**src/rtl/virtq_notify_sched_pkg.sv**
```systemverilog
// Shared types and helpers for the virtqueue notify scheduler.
// Holds the FSM state encoding, default sizing and the round-robin pick function.
package virtq_sched_pkg;

    localparam int NUM_Q_DEF = 3;
    localparam int QID_W_DEF = 2;

    // Widest request vector the pick helper handles; qids fit in 4 bits.
    localparam int MAX_Q = 16;

    typedef enum logic [1:0] {
        IDLE      = 2'd0,
        ISSUE     = 2'd1,
        WAIT_DONE = 2'd2
    } state_t;

    typedef struct packed {
        logic       found;
        logic [3:0] qid;
    } rr_pick_t;

    // First set request strictly after 'last', wrapping modulo num_q.
    // 'last' itself is the lowest-priority candidate.
    function automatic rr_pick_t rr_pick(input logic [MAX_Q-1:0] req,
                                         input int num_q,
                                         input int last);
        rr_pick_t r;
        int       idx;
        r   = '0;
        idx = 0;
        for (int i = 1; i <= MAX_Q; i++) begin
            if (i <= num_q && !r.found) begin
                idx = (last + i) % num_q;
                if (req[idx[3:0]]) begin
                    r.found = 1'b1;
                    r.qid   = idx[3:0];
                end
            end
        end
        return r;
    endfunction

endpackage

```
**src/rtl/virtq_notify_sched_if.sv**
```systemverilog
// Scheduler <-> DMA service engine bundle.
// Handshake: the scheduler raises svc_req_valid with svc_req_qid and holds both
// stable until the cycle svc_req_ready is high; the transfer happens on the
// rising clock edge where valid && ready. svc_done_* is a one-cycle pulse from
// the engine with no back-pressure.
interface virtq_notify_sched_if
    import virtq_sched_pkg::*;
#(
    parameter int QID_W = QID_W_DEF
) ();

    logic             svc_req_valid;
    logic [QID_W-1:0] svc_req_qid;
    logic             svc_req_ready;
    logic             svc_done_valid;
    logic [QID_W-1:0] svc_done_qid;
    logic             svc_done_more;
    logic             svc_done_used;

    // Scheduler side.
    modport master (
        output svc_req_valid,
        output svc_req_qid,
        input  svc_req_ready,
        input  svc_done_valid,
        input  svc_done_qid,
        input  svc_done_more,
        input  svc_done_used
    );

    // DMA engine side.
    modport slave (
        input  svc_req_valid,
        input  svc_req_qid,
        output svc_req_ready,
        output svc_done_valid,
        output svc_done_qid,
        output svc_done_more,
        output svc_done_used
    );

endinterface

```
**src/rtl/virtq_rr_arb.sv**
```systemverilog
// Combinational round-robin arbiter: picks the first asserted request after
// the previous grant, wrapping around NUM_Q entries.
module virtq_rr_arb
    import virtq_sched_pkg::*;
#(
    parameter int NUM_Q = NUM_Q_DEF,
    parameter int QID_W = QID_W_DEF
) (
    input  logic [NUM_Q-1:0] req,
    input  logic [QID_W-1:0] last,
    output logic             found,
    output logic [QID_W-1:0] grant
);

    rr_pick_t         pick;
    logic [MAX_Q-1:0] req_ext;

    // Widen the request vector, run the shared pick and narrow the result.
    always_comb begin
        req_ext             = '0;
        req_ext[NUM_Q-1:0]  = req;
        pick                = rr_pick(req_ext, NUM_Q, int'(last));
        found               = pick.found;
        grant               = '0;
        for (int q = 0; q < NUM_Q; q++) begin
            if (pick.qid == 4'(q)) grant = QID_W'(q);
        end
    end

endmodule

```
**src/rtl/virtq_notify_sched.sv**
```systemverilog
// Virtqueue notify scheduler: latches doorbells as pending bits, issues one
// service request at a time round-robin to the DMA engine, and coalesces
// used-ring completions into a single level interrupt request.
module virtq_notify_sched
    import virtq_sched_pkg::*;
#(
    parameter int          NUM_Q       = NUM_Q_DEF,
    parameter int          QID_W       = QID_W_DEF,
    parameter int unsigned TIMEOUT_CYC = 65535
) (
    input  logic                 clk,
    input  logic                 rst_n,
    input  logic                 notify_valid,
    input  logic [QID_W-1:0]     notify_qid,
    input  logic [NUM_Q-1:0]     queue_ready,
    virtq_notify_sched_if.master svc,
    output logic                 irq_req,
    input  logic                 irq_ack,
    output logic [NUM_Q-1:0]     pending,
    output logic                 busy,
    output logic                 timeout_err,
    output logic                 qid_err,
    output logic [15:0]          drop_cnt,
    output state_t               dbg_state
);

    // Timer value whose increment would reach TIMEOUT_CYC.
    localparam logic [15:0] TMO_LAST = 16'(TIMEOUT_CYC - 1);

    state_t           state, state_nxt;
    logic [QID_W-1:0] cur_qid, cur_qid_nxt;
    logic [QID_W-1:0] rr_ptr;
    logic [15:0]      timer;
    logic             irq_pend;
    logic [NUM_Q-1:0] pending_nxt;
    logic [NUM_Q-1:0] arb_req;
    logic             arb_found;
    logic [QID_W-1:0] arb_grant;

    logic notify_legal;
    logic req_hs;
    logic done_ok;
    logic done_bad;
    logic tmo_hit;

    assign notify_legal = notify_valid && (int'(notify_qid) < NUM_Q);
    assign req_hs       = (state == ISSUE) && svc.svc_req_ready;
    assign done_ok      = (state == WAIT_DONE) && svc.svc_done_valid &&
                          (svc.svc_done_qid == cur_qid);
    assign done_bad     = svc.svc_done_valid && !done_ok;
    assign tmo_hit      = (state == WAIT_DONE) && !done_ok && (timer == TMO_LAST);
    assign arb_req      = pending & queue_ready;

    virtq_rr_arb #(
        .NUM_Q (NUM_Q),
        .QID_W (QID_W)
    ) u_arb (
        .req   (arb_req),
        .last  (rr_ptr),
        .found (arb_found),
        .grant (arb_grant)
    );

    assign svc.svc_req_valid = (state == ISSUE);
    assign svc.svc_req_qid   = cur_qid;
    assign busy              = (state != IDLE);
    assign irq_req           = irq_pend;
    assign dbg_state         = state;

    // FSM state and the queue currently being served.
    always_ff @(posedge clk or negedge rst_n) begin
        if (!rst_n) begin
            state   <= IDLE;
            cur_qid <= '0;
        end else begin
            state   <= state_nxt;
            cur_qid <= cur_qid_nxt;
        end
    end

    // Next state: pick in IDLE, hold request in ISSUE, wait for done or timeout.
    always_comb begin
        state_nxt   = state;
        cur_qid_nxt = cur_qid;
        unique case (state)
            IDLE: begin
                if (arb_found) begin
                    cur_qid_nxt = arb_grant;
                    state_nxt   = ISSUE;
                end
            end
            ISSUE: begin
                if (req_hs) state_nxt = WAIT_DONE;
            end
            WAIT_DONE: begin
                if (done_ok || tmo_hit) state_nxt = IDLE;
            end
            default: state_nxt = IDLE;
        endcase
    end

    // Pending bits: clear on issue, set on notify/re-arm, disable wins over all.
    always_comb begin
        pending_nxt = pending;
        for (int q = 0; q < NUM_Q; q++) begin
            if (req_hs && cur_qid == QID_W'(q)) pending_nxt[q] = 1'b0;
            if (notify_valid && notify_qid == QID_W'(q)) pending_nxt[q] = 1'b1;
            if (done_ok && svc.svc_done_more && cur_qid == QID_W'(q)) pending_nxt[q] = 1'b1;
            if (!queue_ready[q]) pending_nxt[q] = 1'b0;
        end
    end

    // Pending register.
    always_ff @(posedge clk or negedge rst_n) begin
        if (!rst_n) pending <= '0;
        else        pending <= pending_nxt;
    end

    // Round-robin pointer follows accepted grants; timer restarts per pass.
    always_ff @(posedge clk or negedge rst_n) begin
        if (!rst_n) begin
            rr_ptr <= QID_W'(NUM_Q - 1);
            timer  <= '0;
        end else begin
            if (req_hs) begin
                rr_ptr <= cur_qid;
                timer  <= '0;
            end else if (state == WAIT_DONE) begin
                timer  <= timer + 16'd1;
            end
        end
    end

    // Interrupt coalescing, sticky errors and the saturating drop counter.
    always_ff @(posedge clk or negedge rst_n) begin
        if (!rst_n) begin
            irq_pend    <= 1'b0;
            timeout_err <= 1'b0;
            qid_err     <= 1'b0;
            drop_cnt    <= '0;
        end else begin
            if (done_ok && svc.svc_done_used) irq_pend <= 1'b1;
            else if (irq_ack)                 irq_pend <= 1'b0;
            if (tmo_hit) timeout_err <= 1'b1;
            if (done_bad || (notify_valid && !notify_legal)) qid_err <= 1'b1;
            if (notify_legal && !queue_ready[notify_qid] && drop_cnt != 16'hFFFF)
                drop_cnt <= drop_cnt + 16'd1;
        end
    end

endmodule

```
**src/flat_wrapper.sv**
```systemverilog
// flat-port wrapper written by rule: the top's interface ports become plain ports
module virtq_notify_sched_flat import virtq_sched_pkg::*;
#(
    parameter int          NUM_Q       = NUM_Q_DEF,
    parameter int          QID_W       = QID_W_DEF,
    parameter int unsigned TIMEOUT_CYC = 65535
)
  (clk, rst_n, notify_valid, notify_qid, queue_ready, irq_req, irq_ack, pending, busy, timeout_err, qid_err, drop_cnt, dbg_state, svc_svc_req_valid, svc_svc_req_qid, svc_svc_req_ready, svc_svc_done_valid, svc_svc_done_qid, svc_svc_done_more, svc_svc_done_used);
  virtq_notify_sched_if #(.QID_W(QID_W)) svc_i ();
  input  logic clk;
  input  logic rst_n;
  input  logic notify_valid;
  input  logic [QID_W-1:0] notify_qid;
  input  logic [NUM_Q-1:0] queue_ready;
  output logic irq_req;
  input  logic irq_ack;
  output logic [NUM_Q-1:0] pending;
  output logic busy;
  output logic timeout_err;
  output logic qid_err;
  output logic [15:0] drop_cnt;
  output state_t dbg_state;
  output wire logic [$bits(svc_i.svc_req_valid)-1:0] svc_svc_req_valid;
  output wire logic [$bits(svc_i.svc_req_qid)-1:0] svc_svc_req_qid;
  input wire logic [$bits(svc_i.svc_req_ready)-1:0] svc_svc_req_ready;
  input wire logic [$bits(svc_i.svc_done_valid)-1:0] svc_svc_done_valid;
  input wire logic [$bits(svc_i.svc_done_qid)-1:0] svc_svc_done_qid;
  input wire logic [$bits(svc_i.svc_done_more)-1:0] svc_svc_done_more;
  input wire logic [$bits(svc_i.svc_done_used)-1:0] svc_svc_done_used;
  assign svc_svc_req_valid = svc_i.svc_req_valid;
  assign svc_svc_req_qid = svc_i.svc_req_qid;
  assign svc_i.svc_req_ready = svc_svc_req_ready;
  assign svc_i.svc_done_valid = svc_svc_done_valid;
  assign svc_i.svc_done_qid = svc_svc_done_qid;
  assign svc_i.svc_done_more = svc_svc_done_more;
  assign svc_i.svc_done_used = svc_svc_done_used;
  virtq_notify_sched #(.NUM_Q(NUM_Q), .QID_W(QID_W), .TIMEOUT_CYC(TIMEOUT_CYC)) u_core (.clk(clk), .rst_n(rst_n), .notify_valid(notify_valid), .notify_qid(notify_qid), .queue_ready(queue_ready), .svc(svc_i), .irq_req(irq_req), .irq_ack(irq_ack), .pending(pending), .busy(busy), .timeout_err(timeout_err), .qid_err(qid_err), .drop_cnt(drop_cnt), .dbg_state(dbg_state));
endmodule
```
**config.mk**
```make
export PLATFORM = asap7
export DESIGN_NAME = virtq_notify_sched_flat
export DESIGN_NICKNAME = d
export VERILOG_FILES = /design/src/rtl/virtq_notify_sched_pkg.sv /design/src/rtl/virtq_notify_sched_if.sv /design/src/rtl/virtq_rr_arb.sv /design/src/rtl/virtq_notify_sched.sv /design/src/flat_wrapper.sv
export SDC_FILE = /design/constraint.sdc
export NUM_CORES = 1
export LEC_CHECK = 0
export BUFFER_PORTS_ARGS = -buffer_cell BUFx2_ASAP7_75t_R
export CORE_ASPECT_RATIO = 0.5
export CORE_MARGIN = 2
export CORE_UTILIZATION = 40
export CORNER = TC
export CTS_BUF_LIST = BUFx2_ASAP7_75t_R BUFx4_ASAP7_75t_R BUFx8_ASAP7_75t_R
export CTS_CLUSTER_DIAMETER = 50
export CTS_CLUSTER_SIZE = 12
export DETAILED_ROUTE_END_ITERATION = 7
export GPL_TIMING_DRIVEN = 0
export PLACE_DENSITY = 0.6
export SLEW_MARGIN = 20
export SYNTH_ARGS = -nofsm -noshare
export SYNTH_HDL_FRONTEND = slang
export SYNTH_SLANG_ARGS = --single-unit
```
**constraint.sdc**
```tcl
# times in ps, capacitances in fF
create_clock -name clk -period 280 [get_ports clk]
set_input_delay 28 -clock clk [delete_from_list [all_inputs] [get_ports clk]]
set_output_delay 28 -clock clk [all_outputs]
set_load 2 [all_outputs]
```
==> metrics.txt, run 1 <==
critical path class flip-flop to flip-flop; Routed M2 length 288 um; WL final approximately 750 um; All-Layer GR Usage roughly 5%; Max VDD drop around 4200 uV; P_int 0.339 mW; endpoints failing hold 7; Worst Tran Pin Value 207 ps; total grt overflow 0; Yosys reg bits 44; Switching Fraction a little under 40%; library cells used by synthesis 34; Die Span Y 10.7 um; post-layout util approximately half; Max Clock Skew 3.97 ps; switching pwr about 0.21 mW; hold_ws -1.58 ps; Commonest cells post-synth INVx1 (51), DFFASRHQNx1 (44), OR3x1 (27), AO21x1 (13), XNOR2x2 (13); Area Growth Syn to Fin 25.4%; fmax 3500 MHz; core area about 86 um^2; # diodes 0; total CTS buffers 5; Placer Congestion 0.543; asr flop ratio synth 100%; Cells after Synth 256; DRT antenna net count 0; starting DRC count in detailed routing 83; min-delay worst type input port to async pin; power density over cell area 12300 mW/mm^2; Synth Flop Type DFFASRHQNx1; CTS sink cnt 44; run status finished, violations left; # IOs between 40 and 50; max-slew violations 0; Final period util 102%; clock network power share 17.3%; vias in the first global route between 2000 and 3000; Clock Tree Root BUFx4; failing checks negative hold slack, negative setup slack; crit start category flip-flop; RSZ-0062 raised after global routing yes; share of layout cells above drive strength 1 a little over a third; Synth Warn # 1; largest net degree at the start of global routing 45; Area contributors post-synth DFFASRHQNx1 (47%), OR3x1 (6.6%), INVx1 (6.3%); critical path endpoint category flip-flop; Max-Cap Viols 0; mean number of vias per cell 6.56; total power 0.551 mW; final setup vio count 10; Port Buffers 42; most frequent cell after synthesis INVx1; Residual DRC 0; dpl cells between 300 and 400; Cell Count, Final, Fillers Out 420; register area share after synthesis 46.8%; Reg power frac 38.6%; CP required 320 ps; Skew-Pair Late Insertion Delay 58 ps; Initial Util 41.4%; Slew HR approximately 35%; row count 24; DIE WIDTH 17.4 um; Final Critical Period 285 ps; number of H-tree levels 2; first-pass GRT wire length roughly 1200 um; top cell type's share of synthesized area roughly 47%; Leak ~34 nW; Vias ~2800; area leader, netlist DFFASRHQNx1; Comb pwr share 44.1%; Post-Place Worst Slack -30.6 ps; Die ar. 185 um^2; Avg WL per Cell roughly 1.8 um; clk buf depth 2; count of nets after finishing 387; Detail Route M3 WL 369 um; TritonCTS clock tree built; mean post-synth cell area 0.139 um^2; Worst Path Arrival around 330 ps; Final Worst Setup Slack -5.34 ps; hpwl dp 562 um; DR WL M4 roughly 57 um; Syn Std Cell Area 35.6 um^2; CP Max Fanout 6; clock transition at the registers of the reported paths 25 ps; TritonRoute pass-1 iters 2
-- cells in the final DEF (no fill, tap or decap), types with 3 or more instances in the layout --
cell type | netlist | routed
BUFx2 | 5 | 56
INVx1 | 51 | 51
DFFASRHQNx1 | 44 | 44
TIEHIx1 | 1 | 44
OR3x1 | 27 | 27
BUFx3 | 1 | 16
XNOR2x2 | 13 | 13
AO21x1 | 13 | 13
NAND2x1 | 11 | 11
AND3x1 | 10 | 10
NOR2x1 | 10 | 10
OR4x1 | 10 | 9
OA211x2 | 9 | 9
AND2x2 | 8 | 8
OA21x2 | 7 | 7
OR5x1 | 5 | 5
OAI21x1 | 5 | 5
BUFx4 | 0 | 5
AO32x1 | 4 | 4
OR4x2 | 2 | 3
-- registers in the layout (all words and copies together) (netlist names) --
| register | flops |
|---|---|
| u_core.qid_err | 1 |
| u_core.rr_ptr | 2 |
| u_core.svc.svc_req_qid | 2 |
| u_core.timer | 16 |
| u_core.irq_req | 1 |
| u_core.dbg_state | 2 |
| u_core.timeout_err | 1 |
| u_core.drop_cnt | 16 |
| u_core.pending | 3 |
-- metrics by stage --
stage / cell area (um^2) / TNS (ps)
2_1_floorplan: 37.5 / -85.1
3_3_place_gp: 42.0 / -365
3_5_place_dp: 42.0 / -396
4_1_cts: 44.3 / -61.3
5_1_grt: 44.7 / -107
6_report: 44.7 / -29.0
-- repair_timing --
item | 4_1_cts | 5_1_grt
hold buffers | 8 | 0
resized for setup | 1 | 1
setup endpoints to repair | 23 | 16
pin swaps | 14 | 15
cloned | 2 | 0
setup buffers | 10 | 4
endpoints found under the hold margin | 7 | 0
-- worst max-delay path, stage by stage (launching register included) --
cell and delay [ps]:
DFFASRHQNx1 64, OR5x1 55, OR4x2 60, OR3x1 42
OR3x1 34, NAND2x1 12
-- final cells by class --
cell class,count,area (um^2)
inverters,52,2.29
tie cells,44,1.92
clock inverters,1,0.0583
plain buffers,7,0.598
well taps,48,1.40
clock buffers,6,0.583
repair buffers,65,4.96
fillers,471,41.4
flip-flops and latches,44,16.7
multi-input cells,153,16.2
-- power by group through the flow --
stage          combinational [mW]  sequential, mW  clock, mW
3_3_place_gp                0.211           0.227          0
6_report                    0.243           0.213     0.0954
2_1_floorplan               0.161           0.222          0
4_1_cts                     0.245           0.213     0.0968
3_5_place_dp                0.214           0.227          0
5_1_grt                     0.256           0.214      0.103
-- path summary, 6_finish.rpt --
| kind | start | to | slack (ps) | cells after the start |
|---|---|---|---|---|
| min | rst_n | u_core.timer[2]$_DFFE_PN0P_ | -2 | 1 |
| min reg2reg | u_core.timeout_err$_DFFE_PN0P_ | u_core.timeout_err$_DFFE_PN0P_ | 56 | 1 |
| min in group clk | queue_ready[0] | u_core.pending[0]$_DFFE_PN0P_ | 8 | 3 |
| max in group asynchronous | rst_n | u_core.rr_ptr[1]$_DFFE_PN1P_ | 184 | 1 |
| max | u_core.drop_cnt[0]$_DFFE_PN0P_ | u_core.drop_cnt[15]$_DFFE_PN0P_ | -5 | 5 |
| max reg2reg | u_core.drop_cnt[0]$_DFFE_PN0P_ | u_core.drop_cnt[15]$_DFFE_PN0P_ | -5 | 5 |
-- cell families after synthesis --
family	count (synthesis)	synth area share, %
AND/OR/NAND/NOR	90	23.6
buffers and inverters	59	8.10
AO/OA/AOI/OAI	47	14.6
flip-flops	44	46.8
XOR/XNOR	15	6.75
other	1	0.123
-- layer usage --
layer  GRT usage [%]  vias up  share of wire, %
M2              10.4     1530                38
M4              2.27       38               7.6
M3              10.2      135                49
M6                 0        0                 0
M7                 0        -                 0
M1                 -     1051                 -
M5              1.54        0               4.4
(Power assumes the default switching activity.)
==> run 2: changes to the inputs <==
--- a/config.mk
+++ b/config.mk
@@ -7,2 +7,3 @@
 export LEC_CHECK = 0
+export ABC_AREA = 0
 export BUFFER_PORTS_ARGS = -buffer_cell BUFx2_ASAP7_75t_R
@@ -10,3 +11,3 @@
 export CORE_MARGIN = 2
-export CORE_UTILIZATION = 40
+export CORE_UTILIZATION = 53
 export CORNER = TC
@@ -17,3 +18,3 @@
 export GPL_TIMING_DRIVEN = 0
-export PLACE_DENSITY = 0.6
+export PLACE_DENSITY = 0.76
 export SLEW_MARGIN = 20
==> constraint.sdc (replaced) <==
# times in ps, capacitances in fF
create_clock -name clk -period 280 [get_ports clk]
set_input_delay 56 -clock clk [delete_from_list [all_inputs] [get_ports clk]]
set_output_delay 56 -clock clk [all_outputs]
set_load 2 [all_outputs]
==> run 2 against run 1 <==
Net effect:
- the run ends with negative setup slack unresolved
- flip-flop and latch count is the same
- core utilization grew 19 points
- register-to-register slack lost 12 ps
- largest power group unchanged
==> metrics.txt, run 2 (synthesis results as in run 1) <==
# diodes 0; Slew HR 39.9%; largest net degree at the start of global routing 45; most common cell after layout, fill and taps aside INVx1; total power 0.563 mW; core area 62.1 um^2; fillers 341; TritonCTS clock tree built; Die ar. 153 um^2; post-cts resize count 0; RSZ-0062 raised after global routing yes; clk buf depth 2; hold path cells 2; Setup TNS -66.1 ps; Residual DRC 0; hpwl dp 559 um; most frequent cells in the layout INVx1 (51), BUFx2 (48), DFFASRHQNx1 (44), TIEHIx1 (44), OR3x1 (27); TritonRoute pass-1 iters 4; run status finished, violations left; Routed M2 length about 240 um; min-delay worst type input port to flip-flop; CP required 319 ps; DRT antenna net count 0; final setup vio count 10; mean number of vias per cell 6.65; clock transition at the registers of the reported paths around 24 ps; Avg WL per Cell 1.80 um; count of nets after finishing 381; DIE WIDTH 15.6 um; vias in the first global route 2439; first-pass GRT wire length roughly 1200 um; Max Clock Skew 3.77 ps; starting DRC count in detailed routing 29; Detail Route M3 WL 392 um; Worst Tran Pin Value approximately 190 ps; Placer Congestion 0.571; CP Max Fanout 5; Vias 2706; CTS sink cnt 44; Leak around 33 nW; Final Worst Setup Slack -16.9 ps; r2r worst-path depth 5; power density over cell area 12800 mW/mm^2; max-slew violations 0; Largest regs u_core.drop_cnt: 16 flops, u_core.timer: 16 flops, u_core.pending: 3 flops; critical path endpoint category flip-flop; Final Critical Period 297 ps; total CTS buffers 5; Max VDD drop around 3400 uV; Area Growth Syn to Fin 23.8%; number of H-tree levels 2; Final period util 106%; DR WL M4 approximately 76 um; Die Span Y 9.80 um; fmax 3370 MHz; endpoints failing hold 0; total grt overflow 0; Max-Cap Viols 0; Port Buffers 42; Initial Util around 57%; Cell Count, Final, Fillers Out 407; dpl cells 381; share of layout cells above drive strength 1 about a third; Skew-Pair Late Insertion Delay 58 ps; failing checks negative setup slack; critical path class flip-flop to flip-flop; Clock Tree Root BUFx4; WL final 734 um; row count 20; # IOs between 40 and 50; crit start category flip-flop; All-Layer GR Usage 5.76%; Worst Path Arrival 336 ps
run 2: critical path, cell delays in order (launching register included):
cell         delay [ps]
DFFASRHQNx1          65
OR5x1                62
OR4x2                63
OR3x1                42
OR3x1                35
NAND2x1              12
run 2: per-layer routing:
metal,up-vias,track usage [%],part of all wire (%)
M1,1040,-,-
M4,40,2.74,10
M3,173,12.4,53
M5,0,1.63,3.4
M6,0,0,0
M2,1453,11.2,33
M7,-,0,0
run 2: power by group:
group | internal [mW] | total [mW] | switching (mW)
sequential | 0.188 | 0.212 | 0.0240
combinational | 0.114 | 0.245 | 0.131
clock | 0.0461 | 0.106 | 0.0594
run 2: worst paths after layout:
kind | startpoint | endpoint | slack, ps
max | u_core.drop_cnt[3]$_DFFE_PN0P_ | u_core.drop_cnt[15]$_DFFE_PN0P_ | -17
min | svc_svc_done_used | u_core.irq_req$_DFFE_PN0P_ | 17
max reg2reg | u_core.drop_cnt[3]$_DFFE_PN0P_ | u_core.drop_cnt[15]$_DFFE_PN0P_ | -17
min reg2reg | u_core.timeout_err$_DFFE_PN0P_ | u_core.timeout_err$_DFFE_PN0P_ | 56
max in group asynchronous | rst_n | u_core.rr_ptr[1]$_DFFE_PN1P_ | 172
min in group asynchronous | rst_n | u_core.timer[15]$_DFFE_PN0P_ | 31
run 2: repair_timing:
| item | CTS | global route |
|---|---|---|
| setup buffers | 10 | 6 |
| pin swaps | 7 | 20 |
| hold buffers | 0 | 0 |
| endpoints found under the setup margin | 23 | 19 |
| endpoints found under the hold margin | 0 | 0 |
| gates cloned | 1 | 1 |
run 2: cell type report:
class	count	area, um^2	share of cell area (%)
inverter	52	2.29	5.19
multi-input combinational	153	16.1	36.6
tie	44	1.92	4.36
clock inverter	2	0.117	0.264
timing repair buffer	59	4.53	10.3
sequential	44	16.7	37.8
tap	40	1.17	2.64
buffer	7	0.598	1.35
clock buffer	6	0.685	1.55
run 2: through the flow:
step	util (%)	hold WS, ps	setup WS, ps	area [um^2]
2_1_floorplan	-	29.3	-15.9	37.5
3_3_place_gp	67.3	55.7	-27.8	41.8
3_5_place_dp	67.3	56.1	-32.4	41.8
4_1_cts	70.1	16.3	-15.5	43.5
5_1_grt	71.1	14.4	-21.4	44.1
6_report	71.1	16.6	-16.9	44.1
==> run 3: changes to the inputs <==
Settings changed: MAX_ROUTING_LAYER set to M5.
==> run 3 against run 2 <==
Net effect:
- the run still ends with negative setup slack unresolved
- maximum frequency about the same
- largest cell class unchanged
- global-route usage increased by 1.8 points
- worst hold slack got worse by 0.31 ps
- setup slack got worse by 0.26 ps
- die area unchanged
- core utilization unchanged
- sequential share of layout area unchanged
- cell count unchanged
- flip-flop and latch count unchanged
- first-iteration DRC count increased by 110%
- highest routed layer unchanged
==> metrics.txt, run 3 (synthesis results as in run 1) <==
Area Growth Syn to Fin 23.8%; final setup vio count 10; Skew-Pair Late Insertion Delay 58 ps; Die ar. 153 um^2; run status finished, violations left; Slew HR 39.9%; max-slew violations 0; Final period util 106%; Max-Cap Viols 0; Final Critical Period 297 ps; endpoints failing hold 0; TritonCTS clock tree built; row count 20; core area 62.1 um^2; most frequent cells in the layout INVx1 (51), BUFx2 (48), DFFASRHQNx1 (44), TIEHIx1 (44), OR3x1 (27); Reg-to-Reg Start u_core.drop_cnt[3]$_DFFE_PN0P_; Max VDD drop 3460 uV; Vias 2704; design area 44.1 um^2; Placer Congestion 0.634; power density over cell area between 10000 and 15000 mW/mm^2; Worst Tran Pin Value 192 ps; WL final around 740 um; critical path class flip-flop to flip-flop; # diodes 0; TritonRoute pass-1 iters 3; Worst Path Arrival approximately 340 ps; Die Span Y a little under 10 um; Routed M2 length 242 um; hpwl dp 559 um; crit start category flip-flop; Largest regs u_core.drop_cnt: 16 flops, u_core.timer: 16 flops, u_core.pending: 3 flops; Detail Route M3 WL 392 um; DR WL M4 approximately 75 um; Port Buffers 42; clock transition at the registers of the reported paths 25 ps; Max Clock Skew 3.87 ps; hold_sp svc_svc_done_used; Cell Count, Final, Fillers Out 407; RSZ-0062 raised after global routing yes; hold path cells 2; DRT antenna net count 0; total CTS buffers 5; Initial Util 57.4%; critical path endpoint category flip-flop; min-delay worst type input port to flip-flop; DIE WIDTH 15.6 um; count of nets after finishing roughly 380; vias in the first global route 2451; starting DRC count in detailed routing 62; Final Worst Setup Slack -17.2 ps; slack of the worst reg-to-reg path -17 ps; CTS sink cnt 44; share of layout cells above drive strength 1 about a third; clk buf depth 2; All-Layer GR Usage ~7.5%; Avg WL per Cell 1.82 um; number of H-tree levels 2; area occupied by multi-input gates 16.1 um^2; largest net degree at the start of global routing 45; fillers 341; placed cell areas 41.8 um^2; total grt overflow 0; Residual DRC 0; r2r worst-path depth 5; post-cts resize count 0; R2R Path End u_core.drop_cnt[15]$_DFFE_PN0P_; dpl cells 381; hold worst-path end u_core.irq_req$_DFFE_PN0P_; Clock Tree Root BUFx4; CP Max Fanout 5; Leak 33.4 nW; fmax around 3400 MHz; most common cell after layout, fill and taps aside INVx1; register area 16.7 um^2; # IOs 43; mean number of vias per cell around 6.6; first-pass GRT wire length between 1000 and 1500 um; CP required 319 ps; failing checks negative setup slack
-- run 3: cell counts in the layout (fill, tap and decap cells not counted) --
Identical to the previous run, type by type.
-- run 3: worst max path at each step --
stage | start | end | slack, ps | cells after the start
after floorplan | u_core.drop_cnt[0]$_DFFE_PN0P_ | u_core.drop_cnt[15]$_DFFE_PN0P_ | -16 | 5
after global placement | u_core.timer[1]$_DFFE_PN0P_ | u_core.timer[12]$_DFFE_PN0P_ | -28 | 6
after detailed placement | u_core.timer[0]$_DFFE_PN0P_ | u_core.timer[12]$_DFFE_PN0P_ | -32 | 6
after CTS | u_core.drop_cnt[4]$_DFFE_PN0P_ | u_core.drop_cnt[15]$_DFFE_PN0P_ | -16 | 5
after global routing | u_core.drop_cnt[3]$_DFFE_PN0P_ | u_core.drop_cnt[15]$_DFFE_PN0P_ | -22 | 5
final | u_core.drop_cnt[3]$_DFFE_PN0P_ | u_core.drop_cnt[15]$_DFFE_PN0P_ | -17 | 5
-- run 3: critical path, cell delays in order (launching register included) --
cell	delay, ps
DFFASRHQNx1	65
OR5x1	62
OR4x2	63
OR3x1	42
OR3x1	35
NAND2x1	12
-- run 3: layer usage --
metal,up-vias,share of wire (%),track usage [%]
M7,-,0,-
M6,0,0,-
M5,0,3.8,1.79
M4,38,10,2.94
M3,156,53,12.3
M2,1470,33,11.0
M1,1040,-,-
-- run 3: repair_timing --
| action | CTS | global route |
|---|---|---|
| setup buffers | 10 | 6 |
| setup endpoints to repair | 23 | 19 |
| hold buffers | 0 | 0 |
| gates cloned | 1 | 1 |
| hold endpoints to repair | 0 | 0 |
| pin swaps | 7 | 20 |
-- run 3: where the power goes --
part	internal, mW	total [mW]	switching, mW
Combinational	0.114	0.246	0.131
Sequential	0.188	0.212	0.0240
Clock	0.0462	0.106	0.0598
-- run 3: layout make-up --
| cell class | count | share of cell area [%] |
|---|---|---|
| well taps | 40 | 2.64 |
| tie cells | 44 | 4.36 |
| clock buffers | 6 | 1.55 |
| multi-input cells | 153 | 36.6 |
| repair buffers | 59 | 10.3 |
| clock inverters | 2 | 0.264 |
| plain buffers | 7 | 1.35 |
| inverters | 52 | 5.19 |
| flip-flops and latches | 44 | 37.8 |
-- run 3: through the flow --
| step | hold WS, ps | util [%] | setup slack (ps) | total power [mW] | TNS (ps) |
|---|---|---|---|---|---|
| after floorplan | 29.3 | - | -15.9 | 0.382 | -85.1 |
| after global placement | 55.7 | 67.3 | -27.9 | 0.436 | -324 |
| after detailed placement | 56.1 | 67.3 | -32.4 | 0.441 | -388 |
| after CTS | 16.3 | 70.1 | -15.5 | 0.564 | -56.5 |
| after global routing | 14.4 | 71.1 | -21.5 | 0.584 | -140 |
| final | 16.3 | 71.1 | -17.2 | 0.563 | -70.9 |
